**src/rtl/lrelu_beats_pkg.sv**
```systemverilog
// Constant helpers and shared types for the LeakyReLU config-beat sequencer.
// All beat counts are computed from kernel half-sizes (kh2/kw2) and MEMBERS.
package lrelu_beats_pkg;

  typedef enum logic [1:0] {
    Idle  = 2'd0,
    RegD  = 2'd1,
    BramA = 2'd2,
    BramB = 2'd3
  } w_sel_e;

  function automatic int int_max(input int a, input int b);
    return (a > b) ? a : b;
  endfunction

  function automatic int int_min(input int a, input int b);
    return (a < b) ? a : b;
  endfunction

  // BRAM_A beats: ceil(2/kw)
  function automatic int a_beats(input int kw2);
    return (kw2 == 0) ? 2 : 1;
  endfunction

  // BRAM_B beats per (clr_i, mtb) tile: ceil(2*floor(M/kw) / floor(M/(2c+1)))
  function automatic int b_beats(input int c, input int kw2, input int members);
    int words;
    int per;
    words = 2 * (members / (2 * kw2 + 1));
    per   = members / (2 * c + 1);
    if (per < 1) per = 1;
    return (words + per - 1) / per;
  endfunction

  function automatic int clr_last(input int kh2, input int kw2);
    return int_max(kh2, kw2);
  endfunction

  function automatic int mtb_last(input int c, input int kh2);
    return int_min(2 * c, 2 * kh2);
  endfunction

  function automatic int total_beats(input int kh2, input int kw2, input int members);
    int t;
    t = 1 + a_beats(kw2);
    for (int c = 0; c <= clr_last(kh2, kw2); c++) begin
      t += (mtb_last(c, kh2) + 1) * b_beats(c, kw2, members);
    end
    return t;
  endfunction

  function automatic int total_max(input int kh_max, input int kw_max, input int members);
    int m;
    m = 0;
    for (int h = 0; h <= kh_max / 2; h++) begin
      for (int w = 0; w <= kw_max / 2; w++) begin
        m = int_max(m, total_beats(h, w, members));
      end
    end
    return m;
  endfunction

  // Largest per-tile B beat count over every reachable (c, kw2); at least 2 so that
  // BRAM_A's two-beat case always fits in w_addr.
  function automatic int max_b_beats(input int kh_max, input int kw_max, input int members);
    int m;
    m = 2;
    for (int c = 0; c <= int_max(kh_max, kw_max) / 2; c++) begin
      for (int w = 0; w <= kw_max / 2; w++) begin
        m = int_max(m, b_beats(c, w, members));
      end
    end
    return m;
  endfunction

endpackage

```
**src/rtl/lrelu_beats_sequencer_reg.sv**
```systemverilog
// Plain async-reset register with a parametrised reset value.
module lrelu_beats_sequencer_reg #(
  parameter int unsigned      WIDTH       = 1,
  parameter logic [WIDTH-1:0] RESET_VALUE = '0
) (
  input  logic             clk_i,
  input  logic             rst_ni,
  input  logic [WIDTH-1:0] d_i,
  output logic [WIDTH-1:0] q_o
);

  logic [WIDTH-1:0] q_q;

  // State flop, cleared asynchronously to RESET_VALUE.
  always_ff @(posedge clk_i or negedge rst_ni) begin
    if (!rst_ni) q_q <= RESET_VALUE;
    else         q_q <= d_i;
  end

  assign q_o = q_q;

endmodule

```
**src/rtl/lrelu_beats_sequencer.sv**
```systemverilog
// Walks the config beat stream of one LReLU block: REG_D, BRAM_A, then the
// BRAM_B tiles ordered by (clr_i, mtb, w_addr). Outputs drive parameter-memory
// write enables and addresses.
module lrelu_beats_sequencer
  import lrelu_beats_pkg::*;
#(
  parameter int unsigned MEMBERS  = 12,
  parameter int unsigned KH_MAX   = 3,
  parameter int unsigned KW_MAX   = 3,
  parameter int unsigned BITS_KH2 = $clog2(KH_MAX / 2 + 1),
  parameter int unsigned BITS_KW2 = $clog2(KW_MAX / 2 + 1),
  parameter int unsigned BITS_KH  = $clog2(KH_MAX),
  localparam int unsigned BITS_CLR_I =
      $clog2(int_max(int'(KH_MAX), int'(KW_MAX)) / 2 + 1),
  localparam int unsigned BITS_W_ADDR =
      $clog2(max_b_beats(int'(KH_MAX), int'(KW_MAX), int'(MEMBERS))),
  localparam int unsigned BITS_BEAT_CNT =
      $clog2(total_max(int'(KH_MAX), int'(KW_MAX), int'(MEMBERS)) + 1)
) (
  input  logic                     clk,
  input  logic                     rstn,
  input  logic                     start,
  input  logic [BITS_KH2-1:0]      kh2,
  input  logic [BITS_KW2-1:0]      kw2,
  input  logic                     clear,
  input  logic                     beat_valid,
  output logic                     beat_ready,
  output logic [1:0]               w_sel,
  output logic [BITS_CLR_I-1:0]    clr_i,
  output logic [BITS_KH-1:0]       mtb,
  output logic [BITS_W_ADDR-1:0]   w_addr,
  output logic [BITS_BEAT_CNT-1:0] beat_cnt,
  output logic                     last,
  output logic                     done,
  output logic                     cfg_err
);

  localparam int KH2_TOP = int'(KH_MAX / 2);
  localparam int KW2_TOP = int'(KW_MAX / 2);
  localparam int CLR_TOP = int_max(int'(KH_MAX), int'(KW_MAX)) / 2;
  localparam int unsigned CLR_ENT = 1 << BITS_CLR_I;
  localparam int unsigned KW2_ENT = 1 << BITS_KW2;
  localparam logic [BITS_BEAT_CNT-1:0] CNT_SAT =
      BITS_BEAT_CNT'(total_max(int'(KH_MAX), int'(KW_MAX), int'(MEMBERS)));

  logic [1:0]               w_sel_q, w_sel_d;
  logic [BITS_CLR_I-1:0]    clr_i_q, clr_i_d;
  logic [BITS_KH-1:0]       mtb_q, mtb_d;
  logic [BITS_W_ADDR-1:0]   w_addr_q, w_addr_d;
  logic [BITS_BEAT_CNT-1:0] beat_cnt_q, beat_cnt_d;
  logic [BITS_KH2-1:0]      kh2_q, kh2_d;
  logic [BITS_KW2-1:0]      kw2_q, kw2_d;
  logic                     done_q, done_d;
  logic                     cfg_err_q, cfg_err_d;

  logic                     fire;
  logic                     last_c;
  logic                     cfg_ok;
  logic [BITS_W_ADDR-1:0]   a_last_c;
  logic [BITS_W_ADDR-1:0]   b_last_c;
  logic [BITS_KH-1:0]       mtb_last_c;
  logic [BITS_CLR_I-1:0]    clr_last_c;

  // B_BEATS(c, kw2) - 1, padded to the full index range; unreachable slots are 0.
  logic [BITS_W_ADDR-1:0] b_last_lut [CLR_ENT][KW2_ENT];

  for (genvar c = 0; c < CLR_ENT; c++) begin : g_lut_c
    for (genvar k = 0; k < KW2_ENT; k++) begin : g_lut_k
      if (c <= CLR_TOP && k <= KW2_TOP) begin : g_valid
        assign b_last_lut[c][k] = BITS_W_ADDR'(b_beats(c, k, int'(MEMBERS)) - 1);
      end else begin : g_pad
        assign b_last_lut[c][k] = '0;
      end
    end
  end

  assign beat_ready = (w_sel_q != Idle);
  assign fire       = beat_valid && beat_ready;

  // Per-block limits derived from the latched kernel half-sizes.
  always_comb begin
    a_last_c   = BITS_W_ADDR'(a_beats(int'(kw2_q)) - 1);
    b_last_c   = b_last_lut[clr_i_q][kw2_q];
    mtb_last_c = BITS_KH'(mtb_last(int'(clr_i_q), int'(kh2_q)));
    clr_last_c = BITS_CLR_I'(clr_last(int'(kh2_q), int'(kw2_q)));
    last_c     = (w_sel_q == BramB) && (clr_i_q == clr_last_c) &&
                 (mtb_q == mtb_last_c) && (w_addr_q == b_last_c);
    cfg_ok     = (int'(kh2) <= KH2_TOP) && (int'(kw2) <= KW2_TOP);
  end

  // Next-state: clear beats start and fire; indices nest w_addr < mtb < clr_i.
  always_comb begin
    w_sel_d    = w_sel_q;
    clr_i_d    = clr_i_q;
    mtb_d      = mtb_q;
    w_addr_d   = w_addr_q;
    beat_cnt_d = beat_cnt_q;
    kh2_d      = kh2_q;
    kw2_d      = kw2_q;
    done_d     = 1'b0;
    cfg_err_d  = 1'b0;
    if (clear) begin
      w_sel_d    = Idle;
      clr_i_d    = '0;
      mtb_d      = '0;
      w_addr_d   = '0;
      beat_cnt_d = '0;
      kh2_d      = '0;
      kw2_d      = '0;
    end else begin
      if (fire && (beat_cnt_q != CNT_SAT)) beat_cnt_d = beat_cnt_q + 1'b1;
      unique case (w_sel_e'(w_sel_q))
        Idle: begin
          if (start) begin
            if (cfg_ok) begin
              kh2_d      = kh2;
              kw2_d      = kw2;
              w_sel_d    = RegD;
              beat_cnt_d = '0;
              clr_i_d    = '0;
              mtb_d      = '0;
              w_addr_d   = '0;
            end else begin
              cfg_err_d = 1'b1;
            end
          end
        end
        RegD: begin
          if (fire) begin
            w_sel_d  = BramA;
            w_addr_d = '0;
          end
        end
        BramA: begin
          if (fire) begin
            if (w_addr_q == a_last_c) begin
              w_sel_d  = BramB;
              w_addr_d = '0;
              clr_i_d  = '0;
              mtb_d    = '0;
            end else begin
              w_addr_d = w_addr_q + 1'b1;
            end
          end
        end
        BramB: begin
          if (fire) begin
            if (w_addr_q == b_last_c) begin
              w_addr_d = '0;
              if (mtb_q == mtb_last_c) begin
                mtb_d = '0;
                if (clr_i_q == clr_last_c) begin
                  w_sel_d = Idle;
                  clr_i_d = '0;
                  done_d  = 1'b1;
                end else begin
                  clr_i_d = clr_i_q + 1'b1;
                end
              end else begin
                mtb_d = mtb_q + 1'b1;
              end
            end else begin
              w_addr_d = w_addr_q + 1'b1;
            end
          end
        end
      endcase
    end
  end

  lrelu_beats_sequencer_reg #(.WIDTH(2), .RESET_VALUE(Idle)) u_w_sel_reg (
    .clk_i(clk), .rst_ni(rstn), .d_i(w_sel_d), .q_o(w_sel_q)
  );
  lrelu_beats_sequencer_reg #(.WIDTH(BITS_CLR_I)) u_clr_i_reg (
    .clk_i(clk), .rst_ni(rstn), .d_i(clr_i_d), .q_o(clr_i_q)
  );
  lrelu_beats_sequencer_reg #(.WIDTH(BITS_KH)) u_mtb_reg (
    .clk_i(clk), .rst_ni(rstn), .d_i(mtb_d), .q_o(mtb_q)
  );
  lrelu_beats_sequencer_reg #(.WIDTH(BITS_W_ADDR)) u_w_addr_reg (
    .clk_i(clk), .rst_ni(rstn), .d_i(w_addr_d), .q_o(w_addr_q)
  );
  lrelu_beats_sequencer_reg #(.WIDTH(BITS_BEAT_CNT)) u_beat_cnt_reg (
    .clk_i(clk), .rst_ni(rstn), .d_i(beat_cnt_d), .q_o(beat_cnt_q)
  );
  lrelu_beats_sequencer_reg #(.WIDTH(BITS_KH2)) u_kh2_reg (
    .clk_i(clk), .rst_ni(rstn), .d_i(kh2_d), .q_o(kh2_q)
  );
  lrelu_beats_sequencer_reg #(.WIDTH(BITS_KW2)) u_kw2_reg (
    .clk_i(clk), .rst_ni(rstn), .d_i(kw2_d), .q_o(kw2_q)
  );
  lrelu_beats_sequencer_reg #(.WIDTH(1)) u_done_reg (
    .clk_i(clk), .rst_ni(rstn), .d_i(done_d), .q_o(done_q)
  );
  lrelu_beats_sequencer_reg #(.WIDTH(1)) u_cfg_err_reg (
    .clk_i(clk), .rst_ni(rstn), .d_i(cfg_err_d), .q_o(cfg_err_q)
  );

  assign w_sel    = w_sel_q;
  assign clr_i    = clr_i_q;
  assign mtb      = mtb_q;
  assign w_addr   = w_addr_q;
  assign beat_cnt = beat_cnt_q;
  assign last     = last_c;
  assign done     = done_q;
  assign cfg_err  = cfg_err_q;

endmodule

```
**config.mk**
```make
export PLATFORM = asap7
export DESIGN_NAME = lrelu_beats_sequencer
export DESIGN_NICKNAME = d
export VERILOG_FILES = /design/src/rtl/lrelu_beats_pkg.sv /design/src/rtl/lrelu_beats_sequencer_reg.sv /design/src/rtl/lrelu_beats_sequencer.sv
export SDC_FILE = /design/constraint.sdc
export NUM_CORES = 1
export LEC_CHECK = 0
export BUFFER_PORTS_ARGS = -buffer_cell BUFx4_ASAP7_75t_R
export CAP_MARGIN = 0
export CORE_UTILIZATION = 26
export CORNER = TC
export CTS_CLUSTER_DIAMETER = 30
export DETAILED_ROUTE_END_ITERATION = 10
export GPL_TIMING_DRIVEN = 0
export SLEW_MARGIN = 10
export SYNTH_ARGS = -nofsm -noshare
export SYNTH_HDL_FRONTEND = slang
export SYNTH_SLANG_ARGS = --single-unit
export TNS_END_PERCENT = 10
```
**constraint.sdc**
```tcl
# times in ps, capacitances in fF
create_clock -name clk -period 220 [get_ports clk]
set_input_delay 11 -clock clk [delete_from_list [all_inputs] [get_ports clk]]
set_output_delay 11 -clock clk [all_outputs]
set_load 0.5 [all_outputs]
```
== Word level (Yosys, flattened, before mapping) ==
Index checks and enable logic that the tools add are counted.
Word-level totals
  register bits: 16
  bits of input ports: 7
Operators by class
  reductions and logical operators: 15
  muxes and demuxes: 60
  eq/ne operators: 16
  order comparisons: 4
  bitwise logic cells: 2
  add/subtract/negate cells: 5
Operators by type and width (count)
  $mux 2: 18
  $mux 3: 10
  $mux 1: 21
  $mux 5: 4
  $mux 6: 3
  $ne 3x3->1 const B: 5
  $pmux 3 s4: 1
  $ne 3x2->1 const B: 3
  $pmux 2 s4: 1
  $reduce_and 8->1: 1
  $reduce_and 7->1: 1
  $eq 3x3->1: 2
  $pmux 2 s3: 1
  $reduce_and 6->1: 1
  $reduce_bool 2->1: 3
  $add 5x1->5 const B: 1
  $logic_and 1x1->1: 5
  $ne 5x5->1 const B: 1
  $eq 2x2->1 const B: 2
  $ge 2x2->1 const B: 2
  $not 1->2: 2
  $reduce_and 4->1: 1
  $reduce_bool 4->1: 1
  $add 3x1->3 const B: 1
  11 further kinds: 11

== Logic depth before layout (Yosys ltp) ==
  word-level depth: 12
  gate-level depth with buffers: 6
  mapped depth without buffers: 5

== Modules after synthesis ==
A second synthesis with hierarchy kept.
Second synthesis, totals
  cells, all modules: 157
  area total of the unflattened synthesis: 19.712 um^2
Modules (own cells, without submodules)
  lrelu_beats_sequencer: area an instance 11.635 um^2, seq. area each 0.000 um^2, cells each 114, instances 1
  lrelu_beats_sequencer_reg at u_cfg_err_reg ...: area an instance 0.496 um^2, seq. area each 0.379 um^2, cells each 3, instances 5
  lrelu_beats_sequencer_reg at u_beat_cnt_reg: area an instance 2.304 um^2, seq. area each 1.895 um^2, cells each 11, instances 1
  lrelu_beats_sequencer_reg at u_mtb_reg ...: area an instance 0.948 um^2, seq. area each 0.758 um^2, cells each 5, instances 2
  lrelu_beats_sequencer_reg at u_w_addr_reg: area an instance 1.400 um^2, seq. area each 1.137 um^2, cells each 7, instances 1

== Worst setup path before layout ==
OpenSTA, ideal clock, no wires.
  path kind: reg-to-reg
  from: register u_clr_i_reg.q_q, in the netlist u_clr_i_reg.q_o
  to: register u_done_reg.q_q, in the netlist u_done_reg.q_o
  required time: 198.3 ps
  setup slack: -37.0 ps
  path buffers: 0
  cell stages (with the launch flop): 6
  arrival time: 235.3 ps
  cell sequence: DFFASRHQNx1 INVx2 AND4x1 OR3x1 AND5x2 AND4x2
Between the ends
  cells in the longest elaborated chain, start to end: 12
  elaborated cells on any way between the ends: 18
  those cells by class: order compare: 1; eq/ne: 3; mux: 13; bitwise: 1
Ends and longest elaborated chain
  from (decl): line lrelu_beats_sequencer_reg.sv:12  | logic [WIDTH-1:0] q_q;
  from (signal assigned): line lrelu_beats_sequencer_reg.sv:17  | else q_q <= d_i;
  $not 1->2 (not written as such): line lrelu_beats_sequencer.sv:83  | b_last_c = b_last_lut[clr_i_q][kw2_q];
  $mux 6 (not written as such) (3 in series): line lrelu_beats_sequencer.sv:83
  $mux 3 (not written as such) (3 in series): line lrelu_beats_sequencer.sv:83
  $eq 3x3->1: line lrelu_beats_sequencer.sv:148  | if (w_addr_q == b_last_c) begin
  $mux 1 (*): line lrelu_beats_sequencer.sv:148
  $mux 1 (*): line lrelu_beats_sequencer.sv:147  | if (fire) begin
  $mux 1 (*): line lrelu_beats_sequencer.sv:112  | unique case (w_sel_e'(w_sel_q))
  $mux 1 (*): line lrelu_beats_sequencer.sv:102  | if (clear) begin
  named net done_d: line lrelu_beats_sequencer.sv:53  | logic done_q, done_d;
  to (signal assigned): line lrelu_beats_sequencer_reg.sv:17
  to (decl): line lrelu_beats_sequencer_reg.sv:12
Mark *: on every way through the listed nets, which the timed path passes. The rest lies on a longest branch. The select of a mux whose other input is x is not followed.
A chain may end at the register's enable or synchronous reset.

== Worst setup path after layout ==
  from: register u_kw2_reg.q_q, in the netlist u_kw2_reg.q_o
  to: output last
Between the ends
  cells in the longest elaborated chain, start to end: 6
  elaborated cells on any way between the ends: 11
  those cells by class: order compare: 1; eq/ne: 2; mux: 4; bitwise: 1; reduce/logical: 3
Ends and longest elaborated chain
  from (decl): line lrelu_beats_sequencer_reg.sv:12
  from (signal assigned): line lrelu_beats_sequencer_reg.sv:17
  $not 1->2 (not written as such) / $gt 1x1->1 (equally long branches): line lrelu_beats_sequencer.sv:83, lrelu_beats_pkg.sv:13
  $mux 3 (not written as such) / $mux 1 (equally long branches): line lrelu_beats_sequencer.sv:83, lrelu_beats_pkg.sv:13
  $mux 3 (not written as such) / $eq 1x1->1 (equally long branches): line lrelu_beats_sequencer.sv:83, lrelu_beats_sequencer.sv:86
  $mux 3 (not written as such) / $logic_and 1x1->1 (equally long branches): line lrelu_beats_sequencer.sv:83, lrelu_beats_sequencer.sv:86
  $eq 3x3->1 / $logic_and 1x1->1 (equally long branches): line lrelu_beats_sequencer.sv:87, lrelu_beats_sequencer.sv:86
  $logic_and 1x1->1 (*): line lrelu_beats_sequencer.sv:87  | (mtb_q == mtb_last_c) && (w_addr_q == b_last_c);
  to (decl): line lrelu_beats_sequencer.sv:33  | output logic last,
Mark *: on every way between the ends. The rest lies on a longest branch, timed or not. The select of a mux whose other input is x is not followed.

==> out/results.tsv <==
metric	value	unit
outcome	finished with violations	
failing checks	negative setup slack	
I/O pin count	24	
Die Width	10.1	um
R2R Setup Slk	-52	ps
Pleak	21.2	nW
register area share after synthesis	35.1	%
Ant. Diodes	0	
max_slew headroom	77.2	%
clock slew at reported path FFs	31	ps
Final WS setup	-74.6	ps
asr flop ratio synth	100	%
clock sinks	16	
Pre-antenna DRT Iters	2	
Buffers on Ports	21	
FF+latch count, synth	16	
routed vias	1349	
Residual DRC	0	
fillers	311	
htree depth	1	
Final Instance Area	24.1	um2
Die ar.	103	um2
Crit. End Element	output port	
Clock Latency Late Sink	46	ps
height of the chip	10.1	um
Worst VDD drop	0.00333	V
Max Transition Viols Final	0	
Mapped Cells	123	
Worst path slowest cell	DFFASRHQNx1	
final hold vios	0	
Distinct cells, synth	37	
CP cell instances	BUFx6f -> INVx1 -> AND4x1 -> OR3x1 -> AND5x2 -> AND2x2 -> BUFx6f	
Worst Setup Start Kind	register	
crit path kind	reg -> out	
Setup Skew	3.79	ps
Initial Util	27.2	%
RSZ-0062 raised after global routing	true	
crit share post-route	134	%
post-layout minimum cycle time	295	ps
post-DR vias/cell	5.60	
top cell family by delay on the critical path	simple AND/OR/NAND/NOR gates	
total grt overflow	0	
DRT Wirelength	354	um
Avg Inst Size Synth	0.140	um2
maxcap violations	0	
Top FF cell, synth	DFFASRHQNx1	
first-pass GRT wire length	569	um
vias in the first global route	1253	
Total Power	0.000343	W
deepest clock path buffer count	2	
commonest non-fill, non-tap cells in the layout	BUFx4, DFFASRHQNx1, TIEHIx1	
synthesized area	17.3	um2
All-Layer GR Usage	4.41	%
dpl cell area	21.8	um2
WHS	5.94	ps
Setup WS pre-CTS	-49.1	ps
Max Freq	3390	MHz
dpl hpwl	258	um
Inst Count DP	217	
Iteration-0 DRC Markers	53	
crit-path max cell delay	64	ps
commonest non-fill, non-tap cell in the layout	BUFx4	
Root Buffer	BUFx2	
synth warn	1	
crit path DAT	284	ps
Final nets	191	
Routed Antenna Nets	0	
share of cells above drive strength 1	47.5	%
Buf/Inv on CP	3	
routability congestion estimate from global placement	0.497	
Worst EP required	209	ps
CTS tree	built	
Worst Tran Pin Value	73.0	ps
total CTS buffers	3	
Pwr Density	14200	nW/um2
critical path peak fanout	5	
most frequent CP cell	BUFx6f	
Rows	29	
worst hold path class	in -> async	
Setup violations, final	12	
Final Non-Filler Cells	241	
Wirelength per Cell	1.47	um
largest net degree at the start of global routing	17	
Core Area	63.4	um2
synth-to-layout area growth	39.6	%
[cell usage after synthesis (3+ instances only)]
cell / instances / area share, %
AND2x2: 8 / 4.1
AOI211x1: 3 / 3.0
AO21x1: 7 / 3.5
NAND2x1: 9 / 4.6
AO32x1: 3 / 2.0
XNOR2x2: 4 / 3.7
DFFASRHQNx1: 16 / 35
AND5x1: 5 / 3.4
INVx2: 3 / 1.0
AND4x1: 6 / 3.5
BUFx6f: 4 / 3.4
OR3x1: 6 / 3.0
AND3x1: 3 / 1.5
INVx1: 13 / 3.3
OA211x2: 3 / 2.0
OR2x2: 4 / 2.0
[per-layer routing]
| layer | GRT usage (%) | wire length (um) | vias up |
|---|---|---|---|
| M7 | 0 | 0 | - |
| M6 | 0 | 0 | 0 |
| M5 | 0.845 | 9 | 0 |
| M4 | 2.19 | 38 | 17 |
| M3 | 9.01 | 176 | 80 |
| M2 | 9.33 | 130 | 719 |
| M1 | - | - | 533 |
[tightest hold or removal path: cells and delay by family]
kind	cells	cell delay (ps)
buffers and inverters	3	77
[where the power goes]
group	internal [W]	switching, W	total (W)	leakage, nW
Clock	0.0000293	0.0000295	0.0000588	0.443
Combinational	0.000106	0.000103	0.000209	18.4
Sequential	0.0000686	0.00000641	0.0000750	2.33
Total	0.000204	0.000139	0.000343	21.2
[flip-flops by register name, indices dropped and copies added, names as in the netlist]
name,flops
u_beat_cnt_reg.q_o,5
u_clr_i_reg.q_o,1
u_done_reg.q_o,1
u_kh2_reg.q_o,1
u_kw2_reg.q_o,1
u_mtb_reg.q_o,2
u_w_addr_reg.q_o,3
u_w_sel_reg.q_o,2
[per-stage QoR]
step	util, %	TNS (ps)
4_1_cts	38.0	-346
6_report	38.0	-365
2_1_floorplan	-	-184
3_5_place_dp	34.3	-338
3_3_place_gp	34.3	-365
5_1_grt	38.0	-423
[final cells by class]
type / count / area, um2 / area share (%)
multi-input combinational: 81 / 9.54 / 39.6
sequential: 16 / 6.07 / 25.2
timing repair buffer: 41 / 3.95 / 16.4
tap: 58 / 1.69 / 7.02
buffer: 7 / 0.875 / 3.63
inverter: 17 / 0.846 / 3.51
tie: 17 / 0.744 / 3.09
clock buffer: 4 / 0.394 / 1.63
[path summary, 6_finish.rpt]
check | from | endpoint | cells past startpoint
setup / recovery | u_kw2_reg.q_o | last | 7
hold / removal | rstn | u_clr_i_reg.q_o | 3
setup reg to reg | u_kw2_reg.q_o | u_done_reg.q_o | 7
hold reg to reg | u_beat_cnt_reg.q_o[2] | u_beat_cnt_reg.q_o[2] | 1
max in group asynchronous | rstn | u_w_sel_reg.q_o[0] | 3
min in group clk | clear | u_w_sel_reg.q_o[1] | 4
[kinds of logic (layout without fill, tap and decap cells)]
family,count (synthesis),in the layout,share of synthesized area [%]
other cells,2,17,0.507
xor+xnor,6,6,5.66
simple gates,51,51,30.3
buf+inv,24,69,9.54
compound gates,24,24,18.8
flops,16,16,35.1
[timing repair]
item	in CTS	in global routing
setup buffers	11	0
hold buffers	9	0
resized for setup	10	0
pin swaps	9	6
hold endpoints to repair	23	0
endpoints found under the setup margin	13	13
Power figures use the tool's default switching activity.
